==> config.mk <==
export PLATFORM = ihp-sg13g2
export DESIGN_NAME = mem_access_unit
export DESIGN_NICKNAME = d
export VERILOG_FILES = /design/src/rtl/mem_access_pkg.sv /design/src/rtl/mau_lane_align.sv /design/src/rtl/mem_access_unit.sv
export SDC_FILE = /design/constraint.sdc
export NUM_CORES = 1
export LEC_CHECK = 0
export BUFFER_PORTS_ARGS = -buffer_cell sg13g2_buf_4
export CAP_MARGIN = 20
export CORE_UTILIZATION = 45
export CTS_CLUSTER_DIAMETER = 100
export DETAILED_ROUTE_END_ITERATION = 10
export GPL_ROUTABILITY_DRIVEN = 0
export PLACE_DENSITY = 0.7
export SYNTH_ARGS = -nofsm -noshare
export SYNTH_HDL_FRONTEND = slang
export SYNTH_SLANG_ARGS = --single-unit
==> constraint.sdc <==
create_clock -name clk -period 2.6 [get_ports clk]
set_input_delay 0.52 -clock clk [delete_from_list [all_inputs] [get_ports clk]]
set_output_delay 0.52 -clock clk [all_outputs]
set_load 0.05 [all_outputs]
==> src/rtl/mem_access_pkg.sv <==
// Shared encodings for the CPU data-memory access unit: size codes and FSM states.
package mem_access_pkg;

    localparam logic [1:0] SZ_BYTE = 2'b00;
    localparam logic [1:0] SZ_HALF = 2'b01;
    localparam logic [1:0] SZ_WORD = 2'b10;
    localparam logic [1:0] SZ_RSVD = 2'b11;

    typedef enum logic [1:0] {
        IDLE  = 2'b00,
        READ  = 2'b01,
        WRITE = 2'b10,
        RESP  = 2'b11
    } mau_state_e;

    // Request fields captured at accept and held for the whole transaction.
    typedef struct packed {
        logic        we;
        logic [1:0]  size;
        logic        sgn;
        logic [31:0] addr;
        logic [31:0] wdata;
    } mau_req_t;

    function automatic logic size_misaligned(input logic [1:0] size, input logic [1:0] lo);
        return (size == SZ_RSVD) ||
               ((size == SZ_HALF) && lo[0]) ||
               ((size == SZ_WORD) && (lo != 2'b00));
    endfunction

endpackage

==> src/rtl/mau_lane_align.sv <==
// Little-endian lane handling: extracts/extends load lanes and merges store lanes into a word.
// Purely combinational; no state, no handshake.
module mau_lane_align
    import mem_access_pkg::*;
(
    input  logic [31:0] word_i,
    input  logic [1:0]  lane_i,
    input  logic [1:0]  size_i,
    input  logic        signed_i,
    input  logic [31:0] wdata_i,
    output logic [31:0] load_o,
    output logic [31:0] merge_o
);

    logic [4:0]  byte_sh;
    logic [4:0]  half_sh;
    logic [7:0]  byte_v;
    logic [15:0] half_v;
    logic [31:0] mask;
    logic [4:0]  st_sh;

    always_comb begin
        byte_sh = {lane_i, 3'b000};
        half_sh = {lane_i[1], 4'b0000};
        byte_v  = 8'(word_i >> byte_sh);
        half_v  = 16'(word_i >> half_sh);
        load_o  = word_i;
        mask    = 32'hFFFF_FFFF;
        st_sh   = 5'd0;
        unique case (size_i)
            SZ_BYTE: begin
                load_o = {{24{signed_i & byte_v[7]}}, byte_v};
                mask   = 32'h0000_00FF << byte_sh;
                st_sh  = byte_sh;
            end
            SZ_HALF: begin
                load_o = {{16{signed_i & half_v[15]}}, half_v};
                mask   = 32'h0000_FFFF << half_sh;
                st_sh  = half_sh;
            end
            default: begin
                load_o = word_i;
                mask   = 32'hFFFF_FFFF;
                st_sh  = 5'd0;
            end
        endcase
        // Store data arrives right-aligned; slide it onto the addressed lanes.
        merge_o = (word_i & ~mask) | ((wdata_i << st_sh) & mask);
    end

endmodule

==> src/rtl/mem_access_unit.sv <==
// CPU load/store unit to a word-wide data memory with sub-word read-modify-write.
// Accept-to-response 1/2/3 cycles (error / load or word store / sub-word store); response held until resp_ready.
module mem_access_unit
    import mem_access_pkg::*;
#(
    parameter int MEM_WORDS = 128
) (
    input  logic        clk,
    input  logic        rst_n,
    input  logic        req_valid,
    output logic        req_ready,
    input  logic        req_we,
    input  logic [1:0]  req_size,
    input  logic        req_signed,
    input  logic [31:0] req_addr,
    input  logic [31:0] req_wdata,
    output logic        resp_valid,
    input  logic        resp_ready,
    output logic [31:0] resp_rdata,
    output logic        resp_err,
    output logic [31:0] add,
    output logic [31:0] wd,
    output logic        mw,
    output logic        mre,
    input  logic [31:0] rd
);

    localparam logic [31:0] WORDS_LIM = MEM_WORDS;

    mau_state_e  state_q, state_d;
    mau_req_t    req_q, req_d;
    logic        err_q, err_d;
    logic [31:0] rword_q, rword_d;

    logic        req_bad;
    logic [31:0] req_widx;
    logic [31:0] word_addr;
    logic [31:0] load_data;
    logic [31:0] merged;

    assign req_widx  = {2'b00, req_addr[31:2]};
    assign req_bad   = size_misaligned(req_size, req_addr[1:0]) || (req_widx >= WORDS_LIM);
    assign word_addr = {req_q.addr[31:2], 2'b00};

    // Fed from the captured memory word so load results and merged stores stay stable.
    mau_lane_align u_lane_align (
        .word_i   (rword_q),
        .lane_i   (req_q.addr[1:0]),
        .size_i   (req_q.size),
        .signed_i (req_q.sgn),
        .wdata_i  (req_q.wdata),
        .load_o   (load_data),
        .merge_o  (merged)
    );

    always_ff @(posedge clk) begin
        if (!rst_n) begin
            state_q <= IDLE;
            req_q   <= '0;
            err_q   <= 1'b0;
            rword_q <= '0;
        end else begin
            state_q <= state_d;
            req_q   <= req_d;
            err_q   <= err_d;
            rword_q <= rword_d;
        end
    end

    always_comb begin
        state_d    = state_q;
        req_d      = req_q;
        err_d      = err_q;
        rword_d    = rword_q;
        req_ready  = 1'b0;
        resp_valid = 1'b0;
        resp_err   = 1'b0;
        resp_rdata = '0;
        mre        = 1'b0;
        mw         = 1'b0;
        add        = '0;
        wd         = '0;
        unique case (state_q)
            IDLE: begin
                req_ready = 1'b1;
                if (req_valid) begin
                    req_d.we    = req_we;
                    req_d.size  = req_size;
                    req_d.sgn   = req_signed;
                    req_d.addr  = req_addr;
                    req_d.wdata = req_wdata;
                    err_d       = req_bad;
                    if (req_bad) begin
                        state_d = RESP;
                    end else if (req_we && (req_size == SZ_WORD)) begin
                        state_d = WRITE;
                    end else begin
                        // Loads and sub-word stores both need the current word first.
                        state_d = READ;
                    end
                end
            end
            READ: begin
                mre     = 1'b1;
                add     = word_addr;
                rword_d = rd;
                state_d = req_q.we ? WRITE : RESP;
            end
            WRITE: begin
                mw      = 1'b1;
                add     = word_addr;
                wd      = merged;
                state_d = RESP;
            end
            RESP: begin
                resp_valid = 1'b1;
                resp_err   = err_q;
                if (!err_q && !req_q.we) begin
                    resp_rdata = load_data;
                end
                if (resp_ready) begin
                    state_d = IDLE;
                end
            end
            default: state_d = IDLE;
        endcase
    end

endmodule

==> ihp-sg13g2_excerpts/config.mk <==
# Some lines of ihp-sg13g2/config.mk
# The design's config.mk overrides what is set with ?=.
export DONT_USE_CELLS += \
sg13g2_lgcp_1 \
sg13g2_sighold \
sg13g2_slgcp_1 \
sg13g2_dfrbp_2
export MIN_ROUTING_LAYER    ?= Metal2
export MAX_ROUTING_LAYER    ?= Metal5
==> ihp-sg13g2_excerpts/tech.lef <==
# Some lines of ihp-sg13g2/lef/sg13g2_tech.lef
LAYER Metal1
  TYPE ROUTING ;
  DIRECTION HORIZONTAL ;
  PITCH 0.42 ;
  WIDTH 0.16 ;
END Metal1
LAYER Metal2
  TYPE ROUTING ;
  DIRECTION VERTICAL ;
  PITCH 0.48 ;
  WIDTH 0.20 ;
END Metal2
LAYER Metal3
  TYPE ROUTING ;
  DIRECTION HORIZONTAL ;
  PITCH 0.42 ;
  WIDTH 0.20 ;
END Metal3
LAYER Metal4
  TYPE ROUTING ;
  DIRECTION VERTICAL ;
  PITCH 0.48 ;
  WIDTH 0.20 ;
END Metal4
LAYER Metal5
  TYPE ROUTING ;
  DIRECTION HORIZONTAL ;
  PITCH 0.42 ;
  WIDTH 0.20 ;
END Metal5
# Some lines of ihp-sg13g2/lef/sg13g2_stdcell.lef
SITE CoreSite
  CLASS CORE ;
  SIZE 0.48 BY 3.78 ;
END CoreSite
==> ihp-sg13g2_excerpts/setRC.tcl <==
# Some lines of ihp-sg13g2/setRC.tcl
# kohm/um and pF/um, for estimates until the routed wires are extracted.
set_layer_rc -layer Metal2 -resistance 2.53519E-03 -capacitance 1.69121E-04
set_layer_rc -layer Metal3 -resistance 1.54329E-03 -capacitance 1.82832E-04
set_layer_rc -layer Metal4 -resistance 6.31424E-04 -capacitance 1.66454E-04
set_layer_rc -layer Metal5 -resistance 6.84051E-04 -capacitance 8.57431E-05
set_wire_rc -signal -resistance 2.07259E-03 -capacitance 1.73072E-04
set_wire_rc -clock -resistance 2.48603E-03 -capacitance 1.44812E-04
==> ihp-sg13g2_excerpts/cells.lib <==
/* Parts of the Liberty data used for synthesis and timing (excerpt, values as in the source).
   Cells: for some kinds of gate, the type with the most total area after synthesis of the first
   run. It also covers part of the worst setup path after synthesis of the first run. Some of that
   path's arcs have their delay table, in full. Further tables are examples, with their first few
   index points only. Other cells, attributes and tables are omitted. */
/* ihp-sg13g2/lib/sg13g2_stdcell_typ_1p20V_25C.lib */
library (sg13g2_stdcell_typ_1p20V_25C) {
  delay_model : table_lookup;
  capacitive_load_unit (1,pf);
  leakage_power_unit : "1pW";
  time_unit : "1ns";
  voltage_unit : "1V";
  nom_temperature : 25;
  nom_voltage : 1.2;
  operating_conditions (sg13g2_stdcell_typ_1p20V_25C) {
    process : 1;
    temperature : 25;
    voltage : 1.2;
  }
  power_lut_template (POWER_7x7ds1) {
    variable_1 : input_transition_time;
    variable_2 : total_output_net_capacitance;
  }
  lu_table_template (TIMING_DELAY_7x7ds1) {
    variable_1 : input_net_transition;
    variable_2 : total_output_net_capacitance;
  }
  power_lut_template (passive_POWER_7x1ds1) {
    variable_1 : input_transition_time;
  }
  cell (sg13g2_a21oi_1) {
    area : 9.072;
    cell_leakage_power : 114.477;
    pin (Y) {
      direction : "output";
      function : "!((A1*A2)+B1)";
    }
    pin (A1) {
      direction : "input";
      capacitance : 0.00301392;
      rise_capacitance : 0.00298592;
      fall_capacitance : 0.00304192;
    }
    pin (A2) {
      direction : "input";
      capacitance : 0.00304949;
      rise_capacitance : 0.00309582;
      fall_capacitance : 0.00300316;
    }
    pin (B1) {
      direction : "input";
      capacitance : 0.00287829;
      rise_capacitance : 0.0029488;
      fall_capacitance : 0.00280779;
    }
  }
  cell (sg13g2_and2_1) {
    area : 9.072;
    cell_leakage_power : 137.61;
    pin (X) {
      direction : "output";
      function : "(A*B)";
    }
    pin (A) {
      direction : "input";
      capacitance : 0.00254256;
      rise_capacitance : 0.00254437;
      fall_capacitance : 0.00254074;
    }
    pin (B) {
      direction : "input";
      capacitance : 0.00253612;
      rise_capacitance : 0.0025895;
      fall_capacitance : 0.00248274;
    }
  }
  cell (sg13g2_buf_4) {
    area : 14.5152;
    pin (X) {
      direction : "output";
      function : "A";
      timing () {
        related_pin : "A";
        timing_sense : positive_unate;
        timing_type : combinational;
        cell_rise (TIMING_DELAY_7x7ds1) {
          index_1 ("0.0186, 0.0966, 0.174, 0.3294, 0.6408, 1.263, 2.5074");
          index_2 ("0.001, 0.0936, 0.156, 0.2592, 0.432, 0.72, 1.2");
          values ( \
            "0.0708627, 0.146472, 0.190494, 0.262318, 0.382614, 0.582578, 0.915767", \
            "0.112562, 0.189354, 0.233147, 0.305124, 0.425221, 0.625319, 0.958699", \
            "0.142069, 0.221334, 0.264958, 0.336668, 0.456993, 0.657009, 0.989728", \
            "0.186016, 0.270647, 0.313167, 0.384914, 0.504516, 0.704125, 1.03711", \
            "0.250398, 0.343617, 0.387176, 0.458528, 0.576566, 0.774763, 1.10751", \
            "0.343592, 0.452729, 0.497676, 0.567669, 0.685707, 0.882699, 1.21466", \
            "0.476174, 0.609273, 0.659483, 0.731131, 0.84833, 1.04444, 1.3752" \
          );
        }
      }
    }
    pin (A) {
      direction : "input";
      capacitance : 0.00370215;
      rise_capacitance : 0.0038592;
      fall_capacitance : 0.00354511;
    }
  }
  cell (sg13g2_dfrbpq_1) {
    area : 48.9888;
    cell_leakage_power : 510.516;
    pin (Q) {
      direction : "output";
      function : "IQ";
      timing () {
        related_pin : "CLK";
        timing_sense : non_unate;
        timing_type : rising_edge;
        cell_fall (TIMING_DELAY_7x7ds1) {
          index_1 ("0.0186, 0.0966, 0.174, 0.3294, 0.6408, 1.263, 2.5074");
          index_2 ("0.001, 0.0234, 0.039, 0.0648, 0.108, 0.18, 0.3");
          values ( \
            "0.154285, 0.209118, 0.243731, 0.300859, 0.396453, 0.555453, 0.820278", \
            "0.191894, 0.246853, 0.281603, 0.338701, 0.434144, 0.593605, 0.857955", \
            "0.217177, 0.272107, 0.306819, 0.363899, 0.459339, 0.618299, 0.883161", \
            "0.253708, 0.308658, 0.343414, 0.400468, 0.495945, 0.654813, 0.919667", \
            "0.304544, 0.359502, 0.394272, 0.451322, 0.546755, 0.705678, 0.97054", \
            "0.373717, 0.428682, 0.463415, 0.520528, 0.615938, 0.774976, 1.03977", \
            "0.460282, 0.51517, 0.549932, 0.607023, 0.702482, 0.861511, 1.12629" \
          );
        }
      }
    }
    pin (CLK) {
      direction : "input";
      capacitance : 0.00276968;
      rise_capacitance : 0.00296935;
      fall_capacitance : 0.00253673;
      internal_power () {
        rise_power (passive_POWER_7x1ds1) {
          index_1 ("0.0186, 0.0966");
          values ( \
            "0.0110468, 0.0106605" \
          );
        }
      }
    }
    pin (D) {
      direction : "input";
      capacitance : 0.00141962;
      rise_capacitance : 0.00140953;
      fall_capacitance : 0.00142972;
    }
    pin (RESET_B) {
      direction : "input";
      capacitance : 0.00508666;
      rise_capacitance : 0.00509659;
      fall_capacitance : 0.00507838;
    }
    ff (IQ,IQN) {
      clear : "RESET_B'";
      clocked_on : "CLK";
      next_state : "D";
    }
  }
  cell (sg13g2_mux2_1) {
    area : 18.144;
    cell_leakage_power : 246.339;
    pin (X) {
      direction : "output";
      function : "(!S*A0)+(S*A1)";
      internal_power () {
        related_pin : "S";
        rise_power (POWER_7x7ds1) {
          index_1 ("0.0186, 0.0966, 0.174");
          index_2 ("0.001, 0.0234");
          values ( \
            "0.00907677, 0.00945737", \
            "0.00898543, 0.00934673", \
            "0.00895423, 0.00924473" \
          );
        }
      }
    }
    pin (A0) {
      direction : "input";
      capacitance : 0.00278055;
      rise_capacitance : 0.00282301;
      fall_capacitance : 0.00273808;
    }
    pin (A1) {
      direction : "input";
      capacitance : 0.00288461;
      rise_capacitance : 0.0029269;
      fall_capacitance : 0.00284232;
    }
    pin (S) {
      direction : "input";
      capacitance : 0.00505031;
      rise_capacitance : 0.00509659;
      fall_capacitance : 0.00500403;
    }
  }
  cell (sg13g2_nand2_1) {
    area : 7.2576;
    cell_leakage_power : 81.2456;
    pin (Y) {
      direction : "output";
      function : "!(A*B)";
    }
    pin (A) {
      direction : "input";
      capacitance : 0.00288593;
      rise_capacitance : 0.00292764;
      fall_capacitance : 0.00284422;
    }
    pin (B) {
      direction : "input";
      capacitance : 0.00297812;
      rise_capacitance : 0.00309603;
      fall_capacitance : 0.0028602;
    }
  }
  cell (sg13g2_nor3_1) {
    area : 9.072;
    pin (Y) {
      direction : "output";
      function : "!(A+B+C)";
      timing () {
        related_pin : "C";
        timing_sense : negative_unate;
        timing_type : combinational;
        cell_rise (TIMING_DELAY_7x7ds1) {
          index_1 ("0.0186, 0.0966, 0.174, 0.3294, 0.6408, 1.263, 2.5074");
          index_2 ("0.001, 0.0234, 0.039, 0.0648, 0.108, 0.18, 0.3");
          values ( \
            "0.05497, 0.255903, 0.392517, 0.618077, 0.995398, 1.62475, 2.67217", \
            "0.079928, 0.28532, 0.42247, 0.648649, 1.02742, 1.6559, 2.70405", \
            "0.0963977, 0.315647, 0.452484, 0.678887, 1.0568, 1.68655, 2.73439", \
            "0.11943, 0.375461, 0.516709, 0.74326, 1.12112, 1.75048, 2.79877", \
            "0.152682, 0.473243, 0.633798, 0.873176, 1.25466, 1.88333, 2.93113", \
            "0.200094, 0.611651, 0.809913, 1.09075, 1.50509, 2.14683, 3.19143", \
            "0.268871, 0.802406, 1.05985, 1.41127, 1.91209, 2.6306, 3.7215" \
          );
        }
      }
    }
    pin (A) {
      direction : "input";
      capacitance : 0.00301098;
      rise_capacitance : 0.00297013;
      fall_capacitance : 0.00305182;
    }
    pin (B) {
      direction : "input";
      capacitance : 0.00302226;
      rise_capacitance : 0.00301265;
      fall_capacitance : 0.00303188;
    }
    pin (C) {
      direction : "input";
      capacitance : 0.00289876;
      rise_capacitance : 0.00297618;
      fall_capacitance : 0.00282134;
    }
  }
}
The excerpt's cells in the synthesized netlist of the first run
{"lib_cell": "dfrbpq_1", "n": 103, "total_area_um2": 5045.8}
{"lib_cell": "mux2_1", "n": 107, "total_area_um2": 1941.4}
{"lib_cell": "and2_1", "n": 141, "total_area_um2": 1279.2}
{"lib_cell": "a21oi_1", "n": 47, "total_area_um2": 426.4}
{"lib_cell": "nand2_1", "n": 40, "total_area_um2": 290.3}
{"lib_cell": "buf_4", "n": 8, "total_area_um2": 116.1}
{"lib_cell": "nor3_1", "n": 12, "total_area_um2": 108.9}
{"lib_cell": "other types (27)", "n": 221, "total_area_um2": 2666.8}
{"lib_cell": "all cells", "n": 679, "total_area_um2": 11874.9}

Slew, load and delay along the worst setup path after synthesis of the first run
No wires, ideal clock.
{"block": "synth_launch", "kind": "flip-flop to output port", "launch_clock_arrival_ns": 0.0000}
{"lib_cell": "dfrbpq_1", "arc": "CLK->Q", "edges": "rise->fall", "input_slew_ns": 0.0000, "output_load_pF": 0.0036, "arc_delay_ns": 0.1515}
{"lib_cell": "buf_4", "arc": "A->X", "edges": "fall->fall", "input_slew_ns": 0.0218, "output_load_pF": 0.0154, "arc_delay_ns": 0.0739}
{"lib_cell": "nor2_2", "arc": "A->Y", "edges": "fall->rise", "input_slew_ns": 0.0269, "output_load_pF": 0.0187, "arc_delay_ns": 0.0952}
{"lib_cell": "buf_4", "arc": "A->X", "edges": "rise->rise", "input_slew_ns": 0.0952, "output_load_pF": 0.0405, "arc_delay_ns": 0.1445}
{"lib_cell": "buf_4", "arc": "A->X", "edges": "rise->rise", "input_slew_ns": 0.0588, "output_load_pF": 0.0297, "arc_delay_ns": 0.1160}
{"lib_cell": "a221oi_1", "arc": "B2->Y", "edges": "rise->fall", "input_slew_ns": 0.0477, "output_load_pF": 0.0028, "arc_delay_ns": 0.0690}
{"lib_cell": "nor3_1", "arc": "C->Y", "edges": "fall->rise", "input_slew_ns": 0.0690, "output_load_pF": 0.0500, "arc_delay_ns": 0.5082}
{"block": "synth_path_end", "arrival_ns": 1.1584, "required_ns": 2.0800, "setup_slack_ns": 0.9216}

==> out/metrics.yaml, run 1 <==
status: "finished, violations left"
violations: "fanout limit"
final_max_slew_viol_count: 0
crit_arrival_ns: 1.77
wl_per_cell_um: 30.4
hp-class: "register to register"
placed_area_um2: 15300
synth_area_per_cell_um2: 17.5
io_pins: 205
synth_area_leaders: "dfrbpq_1, mux2_1, and2_1"
max_cap_viol_count: 0
p_leak_nw: 716
cts-resized-gates: 0
pre_cts_slack_ns: 0.639
clk_pin_slew_ns: 0.03
die_area_um2: 39000
cp-start-kind: "register"
synthCells: 679
fp.dieH_um: 197
cts_tree: "built"
wirelength_mm: 30.9
cts_buffers: 17
antenna_cells: 0
start_util: 0.462
ys_seq_area_frac: 0.425
finalCriticalPeriod_ns: 2.29
drc: 0
design_area_um2: 16100
metal2Wirelength_mm: 15.1
clock_latency_ns: 0.30
grt_overflow: 0
cp_max_fo: 8
synth_area_um2: 11900
layout_commonest_cell: "buf_4"
ys_warn_count: 1
cts_setup_buffers: 0
dp_hpwl_mm: 25.9
ir_drop_mv: 6.98
first_pass_iters: 5
route.metal4.wl_mm: 1.62
grt_pass1_vias: 6078
cts_root_buffer: "buf_8"
critPathRequiredTime_ns: 2.08
grt_max_degree: 17
dp_cells: 990
core_area_um2: 25700
worst_pin_slew_ns: 0.436
ys_ff_latch: 103
fin_skew_ns: 0.00818
drt_iter0_drc: 476
synth.distinct_cells: 34
io_buffers: 202
clockBufferDepth: 2
die_w_um: 197
cp-end-kind: "output port"
powerDensity_nw_per_um2: 282
fin_cells: 1016
htreeDepth: 4
vias: 5822
layout_setup_ws_ns: 0.314
layout-drive-gt1-share: 0.226
track_usage: 0.106
vias_per_cell: 5.73
cts_hold_buf: 0
grt_pass1_wl_mm: 45.9
finalPower_mw: 4.55
fin_hold_ws_ns: 0.376
syn_to_final_growth_pct: 35.8
synth_top_area_cell: "dfrbpq_1"
dr_wl_metal3_mm: 14.1
cts.sinks: 103
setup_tns_ns: 0
num-nets-final: 1113
rows: 42
synth_top_area_frac: 0.425
postRouteAntennaNets: 0
rsz0062_at_grt: "false"
path_class: "register to output port"
hold_viol: 0
final_util: 0.628
finalSetupViolations: 0
relSlewSlack: 0.826
mostFrequentLayoutCells: "buf_4, and2_1, mux2_1"
period_share: 0.879
fmax_mhz: 437
antenna_found_initial: 0
tapCellCount: 0
drv_fanout: 1
[cell usage after synthesis, drive strengths merged]
master  number
a21oi       50
nor2b        9
inv         16
o21ai       28
and2       141
and3         8
a221oi      15
a22oi       10
nand4        1
nand3b       1
tielo        1
or2         10
dfrbpq     103
buf         62
nor4         5
nand3        5
nand2b      11
mux2       107
nand2       41
mux4        14
a21o         9
nor3        13
tiehi        1
nor2        17
or3          1
[per-layer routing]
metal | global-route usage | part of all wire | up-vias
Metal2 | 0.250 | 0.49 | 2578
Metal5 | 0 | 0.0014 | -
Metal3 | 0.175 | 0.46 | 235
Metal1 | - | - | 2999
Metal4 | 0.00693 | 0.053 | 10
[cells by family after synthesis]
logic type,count (synthesis),share of synthesized area
mux,121,0.208
flops,103,0.425
simple gates,263,0.198
buf+inv,78,0.0695
compound gates,112,0.0981
other cells,2,0.00122
[flip-flops by register name, summed over array words and instances (netlist names)]
signal,cells
req_q,68
err_q,1
state_q,2
rword_q,32
[power by group]
group	internal, mW	switching, mW
Clock	0.931	0.470
Sequential	2.28	0.0854
Combinational	0.397	0.387
[worst max-delay path, stage by stage (launching register included)]
cell      delay, ns
dfrbpq_1       0.21
buf_1          0.20
nand2b_1       0.15
buf_1          0.19
buf_1          0.24
o21ai_1        0.10
a21oi_1        0.11
nor2b_1        0.13
buf_4          0.14
[area by class of cell]
cell class,count,area [um2]
Timing Repair Buffer,270,3440
Fill cell,1325,9550
Clock inverter,9,49.0
Tie cell,105,762
Clock buffer,17,749
Sequential cell,103,5050
Inverter,16,94.3
Multi-Input combinational cell,496,5990
[final timing paths]
check	slack, ns	startpoint	depth (start not counted)	end
worst max register to register	1.09	state_q[1]	8	req_q[33]
worst max-delay path	0.31	req_q[66]	8	wd[18]
worst min-delay path	0.38	err_q	2	err_q
worst min register to register	0.38	err_q	2	err_q
Power figures use the tool's default switching activity.
==> run 2, diff against run 1 <==
- CORE_ASPECT_RATIO: not set -> 0.7
==> run 2 against run 1 <==
Net effect:
- the run still ends with fanout limit unresolved
- first-iteration DRC count decreased by 26%
- global-route usage increased by 0.096 points
- wire length increased by 1.6%
- clock-buffer cell count unchanged
- register-to-register slack got worse by 0.09 ns
- cell area about the same
- clock skew decreased by 0.0011 ns
- hold slack improved by 0.0026 ns
- critical path depth decreased by 3
- non-clock buffer count increased by 1
- power increased by 0.43%
==> out/metrics.yaml, run 2 (synthesis gave the netlist of run 1 again) <==
status: "finished, violations left"  # unchanged
violations: "fanout limit"  # unchanged
wirelength_mm: 31.4  # was 30.9 mm
start_util: 0.464  # was 0.462
finalSetupViolations: 0  # unchanged
die_area_um2: 39200  # was 39000 um2
critPathRequiredTime_ns: 2.08  # about the same
cp-start-kind: "register"  # unchanged
period_share: 0.864  # was 0.879
holdPathEnd: "err_q"  # unchanged
cts_root_buffer: "buf_8"  # unchanged
clock_latency_ns: 0.30  # about the same
max_cap_viol_count: 0  # unchanged
drv_fanout: 1  # unchanged
antenna_found_initial: 0  # unchanged
clk_pin_slew_ns: 0.03  # about the same
grt_max_degree: 17  # unchanged
grt_pass1_vias: 6226  # was 6078
fin_cells: 1017  # was 1016
cts-resized-gates: 0  # unchanged
rr_startpoint: "state_q[0]"  # was state_q[1]
ff2ff_path_depth: 6  # was 8
rsz0062_at_grt: "false"  # unchanged
cts_setup_buffers: 0  # unchanged
fin_skew_ns: 0.00707  # was 0.00818 ns
first_pass_iters: 6  # was 5
io_buffers: 202  # unchanged
largest_reg_flops: 68  # unchanged
final_max_slew_viol_count: 0  # unchanged
p_leak_nw: 706  # was 716 nW
clockBufferDepth: 2  # unchanged
finalCriticalPeriod_ns: 2.25  # was 2.29 ns
hp-class: "register to register"  # unchanged
top_regs: "req_q (68), rword_q (32), state_q (2)"  # unchanged
ff2ff_setup_slack_ns: 1.00  # was 1.09 ns
die_w_um: 229  # was 197 um
cts_buffers: 17  # unchanged
fp.dieH_um: 171  # was 197 um
crit_arrival_ns: 1.73  # was 1.77 ns
cts_tree: "built"  # unchanged
hold_viol: 0  # unchanged
fmax_mhz: 445  # was 437 MHz
min_path_cells: 2  # unchanged
setup_tns_ns: 0  # unchanged
cts_hold_buf: 0  # unchanged
syn_to_final_growth_pct: 35.8  # about the same
dp_cells: 991  # was 990
ir_drop_mv: 7.80  # was 6.98 mV
wl_per_cell_um: 30.8  # was 30.4 um
powerDensity_nw_per_um2: 284  # was 282 nW/um2
cts.sinks: 103  # unchanged
relSlewSlack: 0.848  # was 0.826
regMostFlops: "req_q"  # unchanged
vias: 5869  # was 5822
grt_pass1_wl_mm: 46.9  # was 45.9 mm
layout_setup_ws_ns: 0.352  # was 0.314 ns
fin_hold_ws_ns: 0.379  # was 0.376 ns
drt_iter0_drc: 351  # was 476
pre_cts_slack_ns: 0.672  # was 0.639 ns
mostFrequentLayoutCells: "buf_4, and2_1, mux2_1"  # unchanged
dp_hpwl_mm: 25.9  # about the same
layout-drive-gt1-share: 0.227  # was 0.226
rows: 35  # was 42
drc: 0  # unchanged
htreeDepth: 4  # unchanged
worst_pin_slew_ns: 0.381  # was 0.436 ns
antenna_cells: 0  # unchanged
hp-start: "err_q"  # unchanged
vias_per_cell: 5.77  # was 5.73
tapCellCount: 0  # unchanged
cp_max_fo: 8  # unchanged
finalPower_mw: 4.57  # was 4.55 mW
grt_overflow: 0  # unchanged
io_pins: 205  # unchanged
fillCellCount: 1330  # was 1325
cp-end-kind: "output port"  # unchanged
postRouteAntennaNets: 0  # unchanged
r2r_end: "rword_q[29]"  # was req_q[33]
layout_commonest_cell: "buf_4"  # unchanged
path_class: "register to output port"  # unchanged
track_usage: 0.107  # was 0.106
num-nets-final: 1114  # was 1113
core_area_um2: 25600  # was 25700 um2
[run 2: area by class of cell]
cell class	instances	area, um2	share of cell area
multi-input cells	496	5990	0.371
flip-flops and latches	103	5050	0.313
repair buffers	271	3440	0.213
tie cells	105	762	0.0473
clock buffers	17	749	0.0465
inverters	16	94.3	0.00585
clock inverters	9	49.0	0.00304
[run 2: critical path, stage by stage, from the launching register on]
cell and delay (ns):
dfrbpq_1 0.21, buf_1 0.32, mux2_1 0.20, nand3_1 0.30
a21oi_1 0.21, buf_4 0.18
[run 2: layer usage]
layer   wire, um  vias to the layer above  GRT usage
Metal5        73                        -          0
Metal4      1170                        7    0.00248
Metal3     14300                      201      0.178
Metal2     15800                     2664      0.254
Metal1         -                     2997          -
[run 2: how the worst max path moves through the flow]
stage	slack, ns	depth (start not counted)	endpoint	from
6_report	0.35	5	resp_rdata[15]	req_q[32]
5_1_grt	0.20	7	resp_rdata[27]	req_q[66]
4_1_cts	0.35	7	resp_rdata[27]	req_q[66]
3_5_place_dp	0.67	7	resp_rdata[27]	req_q[66]
3_3_place_gp	0.77	5	resp_rdata[15]	req_q[32]
2_1_floorplan	0.92	6	wd[14]	req_q[65]
[run 2: power breakdown]
part,internal (mW),total (mW),switching [mW]
logic,0.398,0.784,0.386
clock network,0.932,1.42,0.487
registers,2.28,2.37,0.0874
[run 2: stage by stage]
stage / cell area, um2 / utilization
floorplan: 12600 / -
global placement: 15300 / 0.599
detailed placement: 15300 / 0.599
CTS: 16100 / 0.630
global route: 16100 / 0.630
finish: 16100 / 0.630
==> run 3, diff against run 2 <==
- ABC_AREA: not set -> 1
- PLACE_DENSITY: 0.7 -> 0.71
==> run 3 against run 2 <==
Net effect:
- the run still ends with fanout limit unresolved
- global-route usage grew 0.28 points
- via count is 11% higher
- wire length fell by 1.1%
- clock-buffer cell count unchanged
- flip-flop and latch count is the same
- combinational power rose by 42%
- first-iteration DRC count up 21%
- die area is 4.2% lower
- hold slack worse by 0.091 ns
- critical path type unchanged
- highest routed layer unchanged
==> out/metrics.yaml, run 3 <==
status: "finished, violations left"  # unchanged
violations: "fanout limit"  # unchanged
grt_pass1_wl_mm: 47.0  # was 46.9 mm
r2r_end: "rword_q[31]"  # was rword_q[29]
antenna_found_initial: 0  # unchanged
powerDensity_nw_per_um2: 320  # was 284 nW/um2
drc: 0  # unchanged
layout_commonest_cell: "buf_4"  # unchanged
grt_overflow: 0  # unchanged
vias_per_cell: 5.52  # was 5.77
cts.sinks: 103  # unchanged
pre_cts_slack_ns: 0.620  # was 0.672 ns
tapCellCount: 0  # unchanged
setup_tns_ns: 0  # unchanged
num-nets-final: 1274  # was 1114
top_regs: "req_q (68), rword_q (32), state_q (2)"  # unchanged
dp_hpwl_mm: 26.1  # was 25.9 mm
htreeDepth: 4  # unchanged
start_util: 0.465  # was 0.464
crit_family: "simple AND/OR/NAND/NOR gates"  # was buffers and inverters
endpoint: "wd[28]"  # was resp_rdata[15]
first_pass_iters: 5  # was 6
rr_startpoint: "state_q[1]"  # was state_q[0]
postRouteAntennaNets: 0  # unchanged
synth_area_leaders: "dfrbpq_1, a21oi_1, o21ai_1"  # was dfrbpq_1, mux2_1, and2_1
path_class: "register to output port"  # unchanged
cp-start-kind: "register"  # unchanged
cp-end-kind: "output port"  # unchanged
layout-drive-gt1-share: 0.210  # was 0.227
ff2ff_path_depth: 8  # was 6
vias: 6495  # was 5869
cts_hold_buf: 0  # unchanged
mostFrequentLayoutCells: "buf_4, a21oi_1, o21ai_1"  # was buf_4, and2_1, mux2_1
cts_setup_buffers: 0  # unchanged
worstSetupPathDepth: 7  # was 5
regMostFlops: "req_q"  # unchanged
track_usage: 0.110  # was 0.107
ys.flop_type: "dfrbpq_1"  # unchanged
rsz0062_at_grt: "false"  # unchanged
grt_pass1_vias: 6680  # was 6226
cts_tree: "built"  # unchanged
clock_latency_ns: 0.30  # about the same
critical_path.cell_chain: "nor2_2, nand2_2, buf_2, o21ai_1, nand2_1, a221oi_1, buf_4"  # was buf_1, mux2_1, nand3_1, a21oi_1, buf_4
drv_fanout: 1  # unchanged
wirelength_mm: 31.0  # was 31.4 mm
ys_ff_latch: 103  # unchanged
p_leak_nw: 637  # was 706 nW
cts_buffers: 17  # unchanged
synth_top_area_frac: 0.448  # was 0.425
dp_cells: 1151  # was 991
max_cap_viol_count: 0  # unchanged
crit_arrival_ns: 1.83  # was 1.73 ns
placed_area_um2: 14900  # was 15300 um2
rows: 34  # was 35
io_pins: 205  # unchanged
critical_path_buf_inv_count: 2  # unchanged
synth_area_um2: 11300  # was 11900 um2
syn_to_final_growth_pct: 38.8  # was 35.8%
wl_per_cell_um: 26.3  # was 30.8 um
synthCells: 826  # was 679
clk_pin_slew_ns: 0.03  # about the same
cts-resized-gates: 0  # unchanged
synth_top_area_cell: "dfrbpq_1"  # unchanged
drt_iter0_drc: 424  # was 351
die_w_um: 224  # was 229 um
max_stage_delay_ns: 0.22  # was 0.32 ns
ff2ff_setup_slack_ns: 1.09  # was 1.00 ns
synth_common_cells: "a21oi_1, o21ai_1, inv_1"  # was and2_1, mux2_1, dfrbpq_1
core_area_um2: 24200  # was 25600 um2
crit_slowest_cell: "dfrbpq_1"  # was buf_1
period_share: 0.904  # was 0.864
io_buffers: 202  # unchanged
fp.dieH_um: 167  # was 171 um
clockBufferDepth: 2  # unchanged
synth_area_per_cell_um2: 13.6  # was 17.5 um2
critPathRequiredTime_ns: 2.08  # about the same
layout_setup_ws_ns: 0.250  # was 0.352 ns
largest_reg_flops: 68  # unchanged
ir_drop_mv: 9.35  # was 7.80 mV
yosysMostFrequentCell: "a21oi_1"  # was and2_1
ys_warn_count: 1  # unchanged
relSlewSlack: 0.805  # was 0.848
hold_viol: 0  # unchanged
ys_seq_area_frac: 0.448  # was 0.425
synth.distinct_cells: 26  # was 34
antenna_cells: 0  # unchanged
hp-class: "register to register"  # unchanged
grt_max_degree: 17  # unchanged
fin_cells: 1177  # was 1017
final_max_slew_viol_count: 0  # unchanged
crit_start: "req_q[66]"  # was req_q[32]
die_area_um2: 37500  # was 39200 um2
finalSetupViolations: 0  # unchanged
design_area_um2: 15600  # was 16100 um2
fmax_mhz: 425  # was 445 MHz
fin_skew_ns: 0.00334  # was 0.00707 ns
cp_max_fo: 8  # unchanged
finalCriticalPeriod_ns: 2.35  # was 2.25 ns
cts_root_buffer: "buf_8"  # unchanged
worst_pin_slew_ns: 0.489  # was 0.381 ns
==> run 3: cell count changes after synthesis, sizes merged, moves of 10 or more <==
cell,change
and2,-141
o21ai,+134
a21oi,+124
mux2,-107
inv,+99
nor2,+60
a22oi,+19
a221oi,-14
mux4,-14
nand2,+13
nor2b,+13
nor3,-13
or2,-10
==> run 3: power by group <==
group / internal (mW) / switching, mW / total (mW)
registers: 2.39 / 0.0969 / 2.49
clock network: 0.931 / 0.483 / 1.41
logic: 0.381 / 0.730 / 1.11
==> run 3: metal layers <==
| metal | share of wire | track usage | up-vias | wire length, um |
|---|---|---|---|---|
| Metal1 | - | - | 3419 | - |
| Metal4 | 0.029 | 0.000941 | 12 | 907 |
| Metal3 | 0.48 | 0.191 | 160 | 14900 |
| Metal5 | 0.0014 | 0 | - | 42 |
| Metal2 | 0.49 | 0.252 | 2904 | 15100 |
==> run 3: worst min-delay path by stage <==
stage	startpoint	endpoint	slack [ns]	cells after the start
after floorplan	req_q[10]	req_q[10]	0.27	2
after global placement	req_q[37]	req_q[37]	0.28	2
after detailed placement	req_q[35]	req_q[35]	0.28	2
after CTS	req_q[35]	req_q[35]	0.29	2
after global routing	req_q[41]	req_q[41]	0.30	2
final	req_q[34]	req_q[34]	0.29	2
==> run 3: area by class of cell <==
cell class,instances,area (um2)
timing repair buffer,291,3590
sequential,103,5050
multi-input combinational,537,4790
clock inverter,9,49.0
tie,105,762
fill,1319,8590
inverter,115,670
clock buffer,17,749
==> run 3: cell families (layout without fill, tap and decap cells) <==
group                  count (synthesis)  count (layout)  share of synthesized area
AO/OA/AOI/OAI                        374             374                      0.309
buffers and inverters                184             432                      0.126
flip-flops                           103             103                      0.448
other                                  2             105                    0.00129
AND/OR/NAND/NOR                      163             163                      0.116
==> run 3: tightest hold or removal path, stage by stage (launching register included) <==
cell,delay (ns)
dfrbpq_1,0.16
inv_1,0.04
a21oi_1,0.05
==> run 3: stage by stage <==
| stage | utilization | hold WS [ns] | power (mW) |
|---|---|---|---|
| floorplan | - | 0.266 | 3.19 |
| global placement | 0.613 | 0.281 | 3.58 |
| detailed placement | 0.613 | 0.284 | 3.60 |
| CTS | 0.645 | 0.293 | 5.03 |
| global route | 0.645 | 0.304 | 5.20 |
| finish | 0.645 | 0.288 | 5.02 |
